**src/rtl/cache_pkg.sv**
```systemverilog
// rtl/cache_pkg.sv - shared state encoding, widths and address field positions
package cache_pkg;

  typedef enum logic [1:0] {IDLE, D_WB, D_FILL, I_FILL} state_t;

  localparam int LINE_W  = 64;
  localparam int WORD_W  = 16;
  localparam int ADDR_W  = 16;
  localparam int OFF_W   = 2;
  localparam int IDX_LSB = OFF_W;

  // Word k of a line occupies bits [16k+15:16k].
  function automatic logic [WORD_W-1:0] line_word(input logic [LINE_W-1:0] line,
                                                  input logic [OFF_W-1:0]  off);
    return line[{off, 4'b0000} +: WORD_W];
  endfunction

endpackage

```
**src/rtl/cache_array.sv**
```systemverilog
// rtl/cache_array.sv - direct-mapped tag/valid/data store with optional dirty bits
module cache_array
  import cache_pkg::*;
#(
  parameter int SETS      = 8,
  parameter int TAG_W     = 11,
  parameter bit HAS_DIRTY = 1'b0,
  localparam int IDX_W    = $clog2(SETS)
) (
  input  logic              clk,
  input  logic              rst,
  input  logic [IDX_W-1:0]  rd_idx,
  input  logic [TAG_W-1:0]  rd_tag,
  output logic              hit,
  output logic [LINE_W-1:0] rd_line,
  output logic [TAG_W-1:0]  stored_tag,
  output logic              victim_dirty,
  input  logic              fill_en,
  input  logic [IDX_W-1:0]  fill_idx,
  input  logic [TAG_W-1:0]  fill_tag,
  input  logic [LINE_W-1:0] fill_line,
  input  logic              wr_en,
  input  logic [IDX_W-1:0]  wr_idx,
  input  logic [OFF_W-1:0]  wr_off,
  input  logic [WORD_W-1:0] wr_word,
  input  logic              inv_en,
  input  logic [IDX_W-1:0]  inv_idx,
  input  logic [TAG_W-1:0]  inv_tag
);

  logic [TAG_W-1:0]  tags  [SETS];
  logic [LINE_W-1:0] lines [SETS];
  logic [SETS-1:0]   valid;

  assign hit        = valid[rd_idx] && (tags[rd_idx] == rd_tag);
  assign rd_line    = lines[rd_idx];
  assign stored_tag = tags[rd_idx];

  // A fill on the same edge as an invalidate of that set leaves the new line valid.
  always_ff @(posedge clk) begin
    if (rst) begin
      valid <= '0;
    end else begin
      if (inv_en && valid[inv_idx] && (tags[inv_idx] == inv_tag))
        valid[inv_idx] <= 1'b0;
      if (fill_en)
        valid[fill_idx] <= 1'b1;
    end
  end

  always_ff @(posedge clk) begin
    if (fill_en) begin
      tags[fill_idx]  <= fill_tag;
      lines[fill_idx] <= fill_line;
    end else if (wr_en) begin
      lines[wr_idx][{wr_off, 4'b0000} +: WORD_W] <= wr_word;
    end
  end

  generate
    if (HAS_DIRTY) begin : g_dirty
      logic [SETS-1:0] dirty;

      always_ff @(posedge clk) begin
        if (rst)
          dirty <= '0;
        else if (fill_en)
          dirty[fill_idx] <= 1'b0;
        else if (wr_en)
          dirty[wr_idx] <= 1'b1;
      end

      assign victim_dirty = valid[rd_idx] & dirty[rd_idx];
    end else begin : g_clean
      assign victim_dirty = 1'b0;
    end
  endgenerate

endmodule

```
**src/rtl/cache_mem_ctrl.sv**
```systemverilog
// rtl/cache_mem_ctrl.sv - split I/D cache responder with shared line-wide memory port
module cache_mem_ctrl
  import cache_pkg::*;
#(
  parameter int SETS  = 8,
  localparam int IDX_W = $clog2(SETS),
  localparam int TAG_W = 16 - 2 - IDX_W
) (
  input  logic        clk,
  input  logic        rst,
  input  logic [15:0] i_addr,
  input  logic [15:0] d_addr,
  input  logic [15:0] wr_data,
  input  logic        mem_rd,
  input  logic        mem_wr,
  output logic [15:0] instr,
  output logic [15:0] data,
  output logic        i_rdy,
  output logic        d_rdy,
  output logic [13:0] m_addr,
  output logic        m_re,
  output logic        m_we,
  output logic [63:0] m_wdata,
  input  logic [63:0] m_rdata,
  input  logic        m_rdy
);

  localparam int TAG_LSB = IDX_LSB + IDX_W;

  state_t state, state_nx;

  logic [TAG_W-1:0]  i_tag, d_tag, d_vtag, i_tag_unused;
  logic [IDX_W-1:0]  i_idx, d_idx;
  logic [LINE_W-1:0] i_line, d_line;
  logic              i_hit, d_hit, d_vdirty, i_dirty_unused;
  logic              d_req, d_miss, idle, store_en, d_fill, i_fill;

  assign i_idx = i_addr[IDX_LSB +: IDX_W];
  assign d_idx = d_addr[IDX_LSB +: IDX_W];
  assign i_tag = i_addr[ADDR_W-1:TAG_LSB];
  assign d_tag = d_addr[ADDR_W-1:TAG_LSB];

  assign idle   = (state == IDLE);
  assign d_req  = mem_rd | mem_wr;
  assign d_miss = d_req & ~d_hit;

  // The I side yields to a pending D-miss: the MEM-stage instruction is older.
  assign i_rdy = i_hit & idle & ~d_miss;
  assign d_rdy = ~d_req | (d_hit & idle);

  assign instr = line_word(i_line, i_addr[OFF_W-1:0]);
  assign data  = line_word(d_line, d_addr[OFF_W-1:0]);

  // mem_wr wins when both request strobes are high.
  assign store_en = mem_wr & d_hit & idle;
  assign d_fill   = (state == D_FILL) & m_rdy;
  assign i_fill   = (state == I_FILL) & m_rdy;

  cache_array #(.SETS(SETS), .TAG_W(TAG_W), .HAS_DIRTY(1'b0)) u_icache (
    .clk          (clk),
    .rst          (rst),
    .rd_idx       (i_idx),
    .rd_tag       (i_tag),
    .hit          (i_hit),
    .rd_line      (i_line),
    .stored_tag   (i_tag_unused),
    .victim_dirty (i_dirty_unused),
    .fill_en      (i_fill),
    .fill_idx     (i_idx),
    .fill_tag     (i_tag),
    .fill_line    (m_rdata),
    .wr_en        (1'b0),
    .wr_idx       ('0),
    .wr_off       ('0),
    .wr_word      ('0),
    .inv_en       (store_en),
    .inv_idx      (d_idx),
    .inv_tag      (d_tag)
  );

  cache_array #(.SETS(SETS), .TAG_W(TAG_W), .HAS_DIRTY(1'b1)) u_dcache (
    .clk          (clk),
    .rst          (rst),
    .rd_idx       (d_idx),
    .rd_tag       (d_tag),
    .hit          (d_hit),
    .rd_line      (d_line),
    .stored_tag   (d_vtag),
    .victim_dirty (d_vdirty),
    .fill_en      (d_fill),
    .fill_idx     (d_idx),
    .fill_tag     (d_tag),
    .fill_line    (m_rdata),
    .wr_en        (store_en),
    .wr_idx       (d_idx),
    .wr_off       (d_addr[OFF_W-1:0]),
    .wr_word      (wr_data),
    .inv_en       (1'b0),
    .inv_idx      ('0),
    .inv_tag      ('0)
  );

  always_ff @(posedge clk) begin
    if (rst)
      state <= IDLE;
    else
      state <= state_nx;
  end

  // Memory-side outputs decode from the registered state, so they drop the cycle after reset.
  always_comb begin
    state_nx = state;
    m_re     = 1'b0;
    m_we     = 1'b0;
    m_addr   = '0;
    m_wdata  = '0;
    case (state)
      IDLE: begin
        if (d_miss)
          state_nx = d_vdirty ? D_WB : D_FILL;
        else if (!i_hit)
          state_nx = I_FILL;
      end
      D_WB: begin
        m_we    = 1'b1;
        m_addr  = {d_vtag, d_idx};
        m_wdata = d_line;
        if (m_rdy)
          state_nx = D_FILL;
      end
      D_FILL: begin
        m_re   = 1'b1;
        m_addr = {d_tag, d_idx};
        if (m_rdy)
          state_nx = IDLE;
      end
      I_FILL: begin
        m_re   = 1'b1;
        m_addr = {i_tag, i_idx};
        if (m_rdy)
          state_nx = IDLE;
      end
      default: state_nx = IDLE;
    endcase
  end

endmodule
```
**config.mk**
```make
export PLATFORM = asap7
export DESIGN_NAME = cache_mem_ctrl
export DESIGN_NICKNAME = d
export VERILOG_FILES = /design/src/rtl/cache_pkg.sv /design/src/rtl/cache_array.sv /design/src/rtl/cache_mem_ctrl.sv
export SDC_FILE = /design/constraint.sdc
export NUM_CORES = 1
export LEC_CHECK = 0
export BUFFER_PORTS_ARGS = -buffer_cell BUFx2_ASAP7_75t_R
export CORE_ASPECT_RATIO = 2
export CORE_MARGIN = 1.5
export CORE_UTILIZATION = 23
export CORNER = BC
export CTS_CLUSTER_DIAMETER = 8
export DETAILED_ROUTE_END_ITERATION = 8
export PLACE_DENSITY = 0.47
export SLEW_MARGIN = 25
export SYNTH_ARGS = -nofsm -noshare
export SYNTH_HDL_FRONTEND = slang
export SYNTH_SLANG_ARGS = --single-unit
```
**constraint.sdc**
```tcl
# times in ps, capacitances in fF
create_clock -name clk -period 595 [get_ports clk]
set_input_delay 0 -clock clk [delete_from_list [all_inputs] [get_ports clk]]
set_output_delay 0 -clock clk [all_outputs]
set_load 2 [all_outputs]
```
==> results.py, run 1 <==
metrics = {
    "die": {
        "die-area_sq_um": 4244,
        "die_x_microns": 46.82,
        "coreArea_sq_um": 3831,
        "die_y_microns": 90.64,
        "floorplan.initialDensity": 0.2306,
        "num_rows": 324,
        "pin_count": 231,
    },
    "pwr": {
        "p_int_mw": 6.630,
        "swShare": 0.2792,
        "seqPwrFrac": 0.497,
        "peakVddDrop_v": 0.003924,
        "clkPwrFrac": 0.306,
        "leakagePower_nw": 593.6,
        "switching_power_mw": 2.568,
        "p_per_area_nw_per_um2": 9200,
        "combPwrFrac": 0.197,
    },
    "clocking": {
        "ctsLongestPathBuffers": 3,
        "h-tree-depth": 2,
        "cts-root-buf": "BUFx24",
        "cts_resized": 0,
        "cts.clk_slew.worst_paths_ps": 19,
        "clk_latency_ps": 92,
        "postCtsSetupBuffers": 0,
        "cts_sinks": 1226,
        "cts_buffers": 56,
        "cts_tree": "built",
    },
    "route": {
        "via_count": 71540,
        "drtIter0Drc": 1344,
        "routed_via_density": 9.016,
        "avgRoutedWirePerCell_microns": 4.821,
        "first_pass_iters": 4,
        "route.detailed.drc": 0,
        "ant_nets": 0,
        "totalWireLength_microns": 38260,
    },
    "outcome": {
        "status": "complete, no violations",
    },
    "worst_setup_path": {
        "cp-start-kind": "primary input",
        "endpoint_kind": "output pin",
        "cp_max_fo": 40,
        "reg2reg_to": "u_dcache.lines[7][16]",
        "criticalPathCategory": "primary input to output pin",
        "r2r_cells": 12,
        "cp.arrival_ps": 501,
        "crit_required_ps": 595,
        "reg2reg_from": "u_dcache.tags[7][9]",
        "reg2reg_slack_ps": 125,
    },
    "synthesis": {
        "synthCells": 6301,
        "synth.most_common_cell": "DFFHQNx1",
        "synth_cell_types": 45,
        "synth_commonest_cells": "DFFHQNx1, AO21x1, NOR2x1",
        "yosysWarnings": 1,
        "synth_area_per_cell_sq_um": 0.1402,
        "syn_nets": 6418,
        "synth_top_cell_area_share": 0.4047,
        "ys_seq_area_frac": 0.4047,
        "synth_top_area_cell": "DFFHQNx1",
        "async_flop_share": 0,
        "synthTopCellsByArea": "DFFHQNx1, AOI221x1, AO21x1",
        "synth-main-ff-cell": "DFFHQNx1",
        "synth_area_sq_um": 883.3,
        "ys_ff_latch": 1226,
    },
    "timing": {
        "finalMaxSlewViolations": 0,
        "finalCritPeriodShare": 0.8412,
        "fin_setup_tns_ps": 0,
        "finalHoldViolCount": 0,
        "max_slew_margin": 0.1760,
        "rsz0062_at_grt": "no",
        "worst_pin_slew_ps": 263.7,
        "finalSetupViolCount": 0,
        "hold_slack_ps": 15.43,
        "fmax_ghz": 1.998,
        "period_needed_ps": 500.5,
        "clock_skew_ps": 11.50,
    },
    "placed_design": {
        "routabilityCongestion": 0.6401,
        "port-buffer-count": 230,
        "dp_hpwl_microns": 26970,
    },
    "hold_path": {
        "holdPathStages": 6,
        "hold-path-endpoint": "u_dcache.lines[0][1]",
        "worstHoldStart": "d_addr[1]",
        "hold_class": "primary input to flip-flop",
    },
    "global_route": {
        "grt_overflow": 0,
        "grt_max_degree": 104,
        "grt_pass1_wl_microns": 50180,
        "first_global_vias": 61890,
        "grt_usage": 0.1033,
    },
    "layout": {
        "multi_input_area_sq_um": 464.6,
        "seq_area_sq_um": 357.5,
        "nets": 7197,
        "n_antenna_cell": 0,
        "fill_cells": 16470,
        "drive_above_1_share": 0.3238,
        "synthToLayoutAreaGrowth_pct": 13.21,
    },
    "job": {
        "maxCapViolCount": 0,
    },
}
## routing by layer
layer | part of all wire | track usage | wire, microns | up-vias
M2 | 0.30 | 0.1827 | 11530 | 41550
M5 | 0.093 | 0.06037 | 3554 | 42
M1 | - | - | - | 24400
M6 | 0.00029 | 0.0001604 | 11 | 35
M7 | 0.0077 | 0.006124 | 293 | -
M4 | 0.067 | 0.01632 | 2580 | 829
M3 | 0.53 | 0.2351 | 20290 | 4687
## how the worst max path moves through the flow
stage / startpoint / end / cells after the start
finish: d_addr[4] / data[5] / 15
global route: d_addr[4] / data[5] / 15
CTS: d_addr[4] / data[0] / 14
detailed placement: d_addr[2] / u_dcache.lines[3][42] / 13
global placement: d_addr[2] / u_dcache.lines[2][32] / 13
floorplan: u_dcache.tags[6][9] / u_dcache.lines[1][1] / 13
## power by group through the flow
stage               combinational [mW]  sequential (mW)  clock [mW]
global route                      1.87             4.59        2.90
CTS                               1.79             4.57        2.82
floorplan                         1.31             4.63           0
finish                            1.81             4.57        2.82
global placement                  1.57             4.68           0
detailed placement                1.58             4.68           0
## cell families (layout without fill, tap and decap cells)
group / count (synthesis) / after routing / share of synthesized area
AOI/OAI and AO/OA: 2288 / 2288 / 0.3301
buffers and inverters: 866 / 1689 / 0.07067
xor gates and xnor gates: 21 / 21 / 0.003830
DFF: 1226 / 1226 / 0.4047
and+or+nand+nor: 1900 / 1900 / 0.1907
## registers in the layout, summed over array words and instances (netlist names)
register	count
u_icache.valid	8
u_icache.lines	512
state	2
u_icache.tags	88
u_dcache.g_dirty.dirty	8
u_dcache.valid	8
u_dcache.tags	88
u_dcache.lines	512
## stage by stage
stage | area (sq um) | setup slack (ps) | instances | util | power, mW
after CTS | 998.8 | 126.1 | 7931 | 0.2607 | 9.189
after global routing | 999.9 | 98.87 | 7935 | 0.2610 | 9.369
after global placement | 887.5 | 88.65 | 6817 | 0.2316 | 6.252
after detailed placement | 892.6 | 89.41 | 6844 | 0.2330 | 6.266
after floorplan | 883.3 | 283.4 | 6301 | - | 5.936
final | 999.9 | 94.46 | 7935 | 0.2610 | 9.199
## what timing repair did
action	4_1_cts	5_1_grt
endpoints found under the hold margin	1226	0
hold buffers	985	0
endpoints found under the setup margin	0	0
## final cells by class
class,count,share of cell area
Multi-Input combinational cell,4209,0.4646
Sequential cell,1226,0.3575
Timing Repair Buffer,1418,0.1122
Clock buffer,86,0.03103
Tap cell,811,0.02365
Inverter,169,0.007509
Clock inverter,16,0.003397
## worst max-delay path, stage by stage
cell and delay (ps):
BUFx2 10, BUFx2 21, BUFx2 20, BUFx3 25, NOR2x2 34, NAND2x2 21
BUFx6f 25, BUFx6f 36, BUFx16f 27, OAI22x1 20, OR4x1 46, AND2x2 24
AO21x1 15, AO21x1 15, BUFx2 16
## layout by cell type, fill, tap and decap left out, types with 81 or more instances in the layout
master / netlist / routed
AND2x2: 295 / 289
OA22x2: 81 / 81
AOI221x1: 412 / 412
DFFHQNx1: 1226 / 1226
AOI21x1: 146 / 146
NAND2x1: 167 / 162
AO21x1: 890 / 890
NOR2x1: 866 / 862
AND3x1: 374 / 372
BUFx3: 67 / 132
OAI22x1: 278 / 278
INVx1: 166 / 162
OA21x2: 86 / 86
OA211x2: 156 / 156
AO32x1: 115 / 115
BUFx2: 599 / 1218
No activity file was read; power rests on OpenSTA's default activity.
==> run 2: changes to the inputs <==
--- a/config.mk
+++ b/config.mk
@@ -12,7 +12,7 @@
 export CORNER = BC
 export CTS_CLUSTER_DIAMETER = 8
 export DETAILED_ROUTE_END_ITERATION = 8
-export PLACE_DENSITY = 0.47
+export PLACE_DENSITY = 0.48
 export SLEW_MARGIN = 25
 export SYNTH_ARGS = -nofsm -noshare
 export SYNTH_HDL_FRONTEND = slang
==> constraint.sdc (replaced) <==
# times in ps, capacitances in fF
create_clock -name clk -period 456 [get_ports clk]
set_input_delay 0 -clock clk [delete_from_list [all_inputs] [get_ports clk]]
set_output_delay 0 -clock clk [all_outputs]
set_load 2 [all_outputs]
==> results.py, run 2 (same netlist as run 1, synthesis figures left out) <==
metrics = {
    "die": {
        "num_rows": 324,
        "floorplan.initialDensity": 0.2306,
        "die-area_sq_um": 4244,
        "die_y_microns": 90.64,
        "coreArea_sq_um": 3831,
        "pin_count": 231,
        "die_x_microns": 46.82,
    },
    "layout": {
        "fill_cells": 16280,
        "seq_area_sq_um": 357.5,
        "final_cell_mix": "DFFHQNx1, BUFx2, AO21x1",
        "reg.largest.list": "u_dcache.lines x512, u_icache.lines x512",
        "n_antenna_cell": 0,
        "nets": 7227,
        "stdcell_count": 7965,
        "synthToLayoutAreaGrowth_pct": 13.19,
        "multi_input_area_sq_um": 464.6,
        "layout_commonest_cell": "DFFHQNx1",
        "drive_above_1_share": 0.3267,
    },
    "pwr": {
        "peakVddDrop_v": 0.005712,
        "p_per_area_nw_per_um2": 11820,
        "leakagePower_nw": 593.9,
        "p_total_mw": 11.82,
    },
    "route": {
        "top_layer": "M7",
        "avgRoutedWirePerCell_microns": 4.721,
        "totalWireLength_microns": 37600,
        "via_count": 72150,
        "ant_nets": 0,
        "dr_wl_m4_microns": 2765,
        "route.detailed.drc": 0,
        "m2_length_microns": 11610,
        "m3RoutedLength_microns": 20820,
        "drtIter0Drc": 1549,
        "routed_via_density": 9.058,
        "first_pass_iters": 8,
    },
    "global_route": {
        "grt_overflow": 0,
        "grt_max_degree": 84,
        "first_global_vias": 61760,
        "grt_pass1_wl_microns": 49620,
        "grt_usage": 0.1014,
    },
    "worst_setup_path": {
        "criticalPathCategory": "flip-flop to output pin",
        "cpMaxStageDelayCell": "NAND2x1",
        "cp.arrival_ps": 440,
        "cpLargestDelayFamily": "buffers and inverters",
        "cpPeakStageDelay_ps": 50,
        "critPathBufInv": 6,
        "endpoint_kind": "output pin",
        "cp_max_fo": 28,
        "path_cells": "BUFx3 > INVx1 > BUFx3 > NAND2x1 > INVx2 > BUFx6f > AND2x2 > BUFx2",
        "critical_path.most_common_cell": "BUFx3",
        "crit_required_ps": 456,
        "cp-start-kind": "flip-flop",
    },
    "clocking": {
        "cts_tree": "built",
        "cts-root-buf": "BUFx24",
        "h-tree-depth": 2,
        "cts_buffers": 55,
        "cts_resized": 0,
        "ctsLongestPathBuffers": 3,
        "clk_latency_ps": 94,
        "cts_sinks": 1226,
        "postCtsSetupBuffers": 0,
        "postCtsHoldBufs": 913,
        "cts.clk_slew.worst_paths_ps": 19,
    },
    "timing": {
        "rsz0062_at_grt": "no",
        "finalMaxSlewViolations": 0,
        "max_slew_margin": 0.07017,
        "finalSetupViolCount": 0,
        "worst_slack_ps": 15.66,
        "worst_pin_slew_ps": 297.5,
        "finalCritPeriodShare": 0.9657,
        "clock_skew_ps": 17.04,
        "fmax_ghz": 2.271,
        "fin_setup_tns_ps": 0,
        "period_needed_ps": 440.3,
        "finalHoldViolCount": 0,
    },
    "placed_design": {
        "dp_hpwl_microns": 26560,
        "post-place-ws_ps": 34.66,
        "dpl.cell_count": 6950,
        "routabilityCongestion": 0.6303,
        "port-buffer-count": 230,
    },
    "job": {
        "maxCapViolCount": 0,
    },
    "outcome": {
        "status": "complete, no violations",
    },
    "hold_path": {
        "hold_class": "primary input to flip-flop",
    },
}
run 2: through the flow:
stage	cell area [sq um]	hold slack, ps	util
final	999.8	16.04	0.2610
after global routing	999.8	10.59	0.2610
after CTS	999.5	0.08153	0.2609
after detailed placement	901.0	27.93	0.2352
after global placement	901.0	27.88	0.2352
after floorplan	883.3	-3.318	-
run 2: power by group:
group          switching [mW]  internal, mW  leakage [nW]  total (mW)
combinational            1.11          1.23           395        2.33
clock                    1.57          1.94          31.4        3.51
sequential              0.660          5.32           168        5.98
run 2: worst register-to-register path: cells and delay by family, from the launching register on:
kind | cells | stage delay, ps
buffers and inverters | 3 | 103
flip-flops | 1 | 40
XOR/XNOR | 1 | 30
AO/OA/AOI/OAI | 5 | 153
AND/OR/NAND/NOR | 3 | 103
run 2: path summary, 6_finish.rpt:
check / from / depth (start not counted) / endpoint / slack (ps)
min: m_rdata[58] / 8 / u_icache.lines[0][58] / 16
min reg2reg: u_dcache.lines[1][37] / 1 / u_dcache.lines[1][37] / 38
max: state[0] / 8 / m_wdata[33] / 16
max reg2reg: u_dcache.tags[7][9] / 12 / u_dcache.lines[1][18] / 17
run 2: area by class of cell:
type	count	area share
Multi-Input combinational cell	4209	0.4647
Sequential cell	1226	0.3576
Timing Repair Buffer	1449	0.1147
Clock buffer	83	0.02896
Tap cell	811	0.02365
Inverter	169	0.007510
Clock inverter	18	0.002917
run 2: routing by layer:
layer  GRT usage  up-vias
M7      0.001335        -
M6     0.0004082        8
M5       0.03954       16
M4       0.01880      834
M3        0.2419     4944
M2        0.1838    41890
M1             -    24460
==> run 3: changes to the inputs <==
--- a/config.mk
+++ b/config.mk
@@ -6,13 +6,15 @@
 export NUM_CORES = 1
 export LEC_CHECK = 0
 export BUFFER_PORTS_ARGS = -buffer_cell BUFx2_ASAP7_75t_R
+export CELL_PAD_IN_SITES_DETAIL_PLACEMENT = 2
+export CELL_PAD_IN_SITES_GLOBAL_PLACEMENT = 2
 export CORE_ASPECT_RATIO = 2
 export CORE_MARGIN = 1.5
 export CORE_UTILIZATION = 23
 export CORNER = BC
 export CTS_CLUSTER_DIAMETER = 8
 export DETAILED_ROUTE_END_ITERATION = 8
-export PLACE_DENSITY = 0.48
+export PLACE_DENSITY = 0.56
 export SLEW_MARGIN = 25
 export SYNTH_ARGS = -nofsm -noshare
 export SYNTH_HDL_FRONTEND = slang
==> results.py, run 3 (same netlist as run 1, synthesis figures left out) <==
metrics = {
    "timing": {
        "rsz0062_at_grt": "no",
        "worst_pin_slew_ps": 243.5,
        "finalMaxSlewViolations": 0,
        "fmax_ghz": 2.185,
        "period_needed_ps": 457.8,
        "fin_setup_tns_ps": -1.761,
        "max_slew_margin": 0.2391,
        "worst_slack_ps": -1.761,
        "clock_skew_ps": 11.49,
        "finalSetupViolCount": 1,
        "finalHoldViolCount": 0,
        "finalCritPeriodShare": 1.004,
    },
    "route": {
        "totalWireLength_microns": 42310,
        "first_pass_iters": 5,
        "ant_nets": 0,
        "via_count": 73340,
        "drtIter0Drc": 1390,
        "routed_via_density": 9.082,
        "dr_wl_m4_microns": 2364,
        "m3RoutedLength_microns": 23450,
        "route.detailed.drc": 0,
        "avgRoutedWirePerCell_microns": 5.240,
        "m2_length_microns": 13810,
        "top_layer": "M7",
    },
    "worst_setup_path": {
        "cp-start-kind": "primary input",
        "cp.arrival_ps": 542,
        "cp_max_fo": 27,
        "startpoint": "d_addr[4]",
        "reg2reg_from": "u_dcache.tags[7][9]",
        "endpoint_kind": "flip-flop",
        "criticalPathCategory": "primary input to flip-flop",
        "crit_required_ps": 540,
    },
    "die": {
        "num_rows": 324,
        "pin_count": 231,
        "coreArea_sq_um": 3831,
        "die_y_microns": 90.64,
        "floorplan.initialDensity": 0.2306,
        "die_x_microns": 46.82,
        "die-area_sq_um": 4244,
    },
    "placed_design": {
        "routabilityCongestion": 0.6295,
        "dp_hpwl_microns": 29700,
        "port-buffer-count": 230,
        "post-place-ws_ps": -19.20,
    },
    "layout": {
        "multi_input_area_sq_um": 464.7,
        "n_antenna_cell": 0,
        "reg.largest.list": "u_dcache.lines x512, u_icache.lines x512",
        "drive_above_1_share": 0.3370,
        "fill_cells": 18680,
        "synthToLayoutAreaGrowth_pct": 14.36,
        "nets": 7337,
        "seq_area_sq_um": 357.5,
        "final_cell_mix": "BUFx2, DFFHQNx1, AO21x1",
        "layout_commonest_cell": "BUFx2",
    },
    "pwr": {
        "seqPwrFrac": 0.499,
        "switching_power_mw": 3.409,
        "leakagePower_nw": 602.9,
        "peakVddDrop_v": 0.005447,
        "p_total_mw": 12.01,
        "combPwrFrac": 0.200,
        "swShare": 0.2838,
        "clkPwrFrac": 0.301,
        "p_per_area_nw_per_um2": 11890,
        "p_int_mw": 8.603,
    },
    "global_route": {
        "grt_max_degree": 76,
        "grt_pass1_wl_microns": 55130,
        "grt_usage": 0.1145,
        "first_global_vias": 65490,
        "grt_overflow": 0,
    },
    "job": {
        "maxCapViolCount": 0,
    },
    "hold_path": {
        "hold_class": "primary input to flip-flop",
        "worstHoldStart": "m_rdata[62]",
    },
    "clocking": {
        "cts-root-buf": "BUFx24",
        "cts.clk_slew.worst_paths_ps": 16,
        "h-tree-depth": 2,
        "cts_buffers": 59,
        "ctsLongestPathBuffers": 3,
        "cts_tree": "built",
        "clk_latency_ps": 93,
        "cts_sinks": 1226,
    },
    "outcome": {
        "status": "complete, but fails checks",
        "violations": "negative setup slack",
    },
}
==> run 3: changes by cell type in the layout (fill, tap and decap cells not counted), moves of 2 or more <==
cell	delta
BUFx2	+97
BUFx3	+12
BUFx24	+5
BUFx4f	-3
CKINVDCx6p67	+3
INVx5	-3
CKINVDCx12	-2
==> run 3: power by group through the flow <==
stage | Sequential (mW) | Clock (mW) | Combinational [mW]
after global placement | 6.13 | 0 | 2.10
after global routing | 6.03 | 3.73 | 2.50
after floorplan | 6.04 | 0 | 1.70
after CTS | 6.00 | 3.64 | 2.39
after detailed placement | 6.14 | 0 | 2.12
final | 6.00 | 3.61 | 2.40
==> run 3: layout make-up <==
| cell class | count | area share |
|---|---|---|
| Multi-Input combinational cell | 4209 | 0.4600 |
| Clock inverter | 17 | 0.003132 |
| Sequential cell | 1226 | 0.3539 |
| Clock buffer | 88 | 0.03018 |
| Timing Repair Buffer | 1555 | 0.1219 |
| Inverter | 169 | 0.007419 |
| Tap cell | 811 | 0.02341 |
==> run 3: worst paths after layout <==
kind                                               to  cells past startpoint  slack [ps]
worst max-delay path                u_icache.valid[1]                     18          -2
worst min-delay path            u_icache.lines[6][62]                      8          27
worst max register to register  u_dcache.lines[7][32]                     12          57
worst min register to register  u_dcache.lines[1][25]                      1          38
==> run 3: repair_timing <==
| action | CTS | global route |
|---|---|---|
| endpoints found under the hold margin | 1226 | 0 |
| hold buffers | 1005 | 0 |
| setup buffers | 0 | 0 |
| resized for setup | 1 | 0 |
| setup endpoints to repair | 15 | 0 |
==> run 3: layer usage <==
layer	vias up	GRT usage
M7	-	0.002349
M4	662	0.01805
M6	24	0.0003061
M1	24680	-
M2	44090	0.2108
M3	3849	0.2727
M5	33	0.04450
==> run 3: critical path: stages <==
cell      delay [ps]
BUFx2             11
BUFx2             26
NOR2x2            43
NAND2x2           19
BUFx6f            17
BUFx16f           20
BUFx3             52
OA222x2           51
AND3x1            25
OAI22x1           10
AO221x1           25
AOI211x1          11
BUFx2             16
AND5x2            26
BUFx2             14
BUFx2             24
AOI221x1          18
BUFx2             18
==> run 3: per-stage QoR <==
step | cell area [sq um] | hold WS [ps] | std cells | utilization
global route | 1010 | 16.84 | 8075 | 0.2637
floorplan | 883.3 | -3.318 | 6301 | -
detailed placement | 902.5 | 29.23 | 6963 | 0.2356
finish | 1010 | 26.63 | 8075 | 0.2637
CTS | 1009 | 0.03353 | 8073 | 0.2635
global placement | 902.5 | 28.65 | 6963 | 0.2356
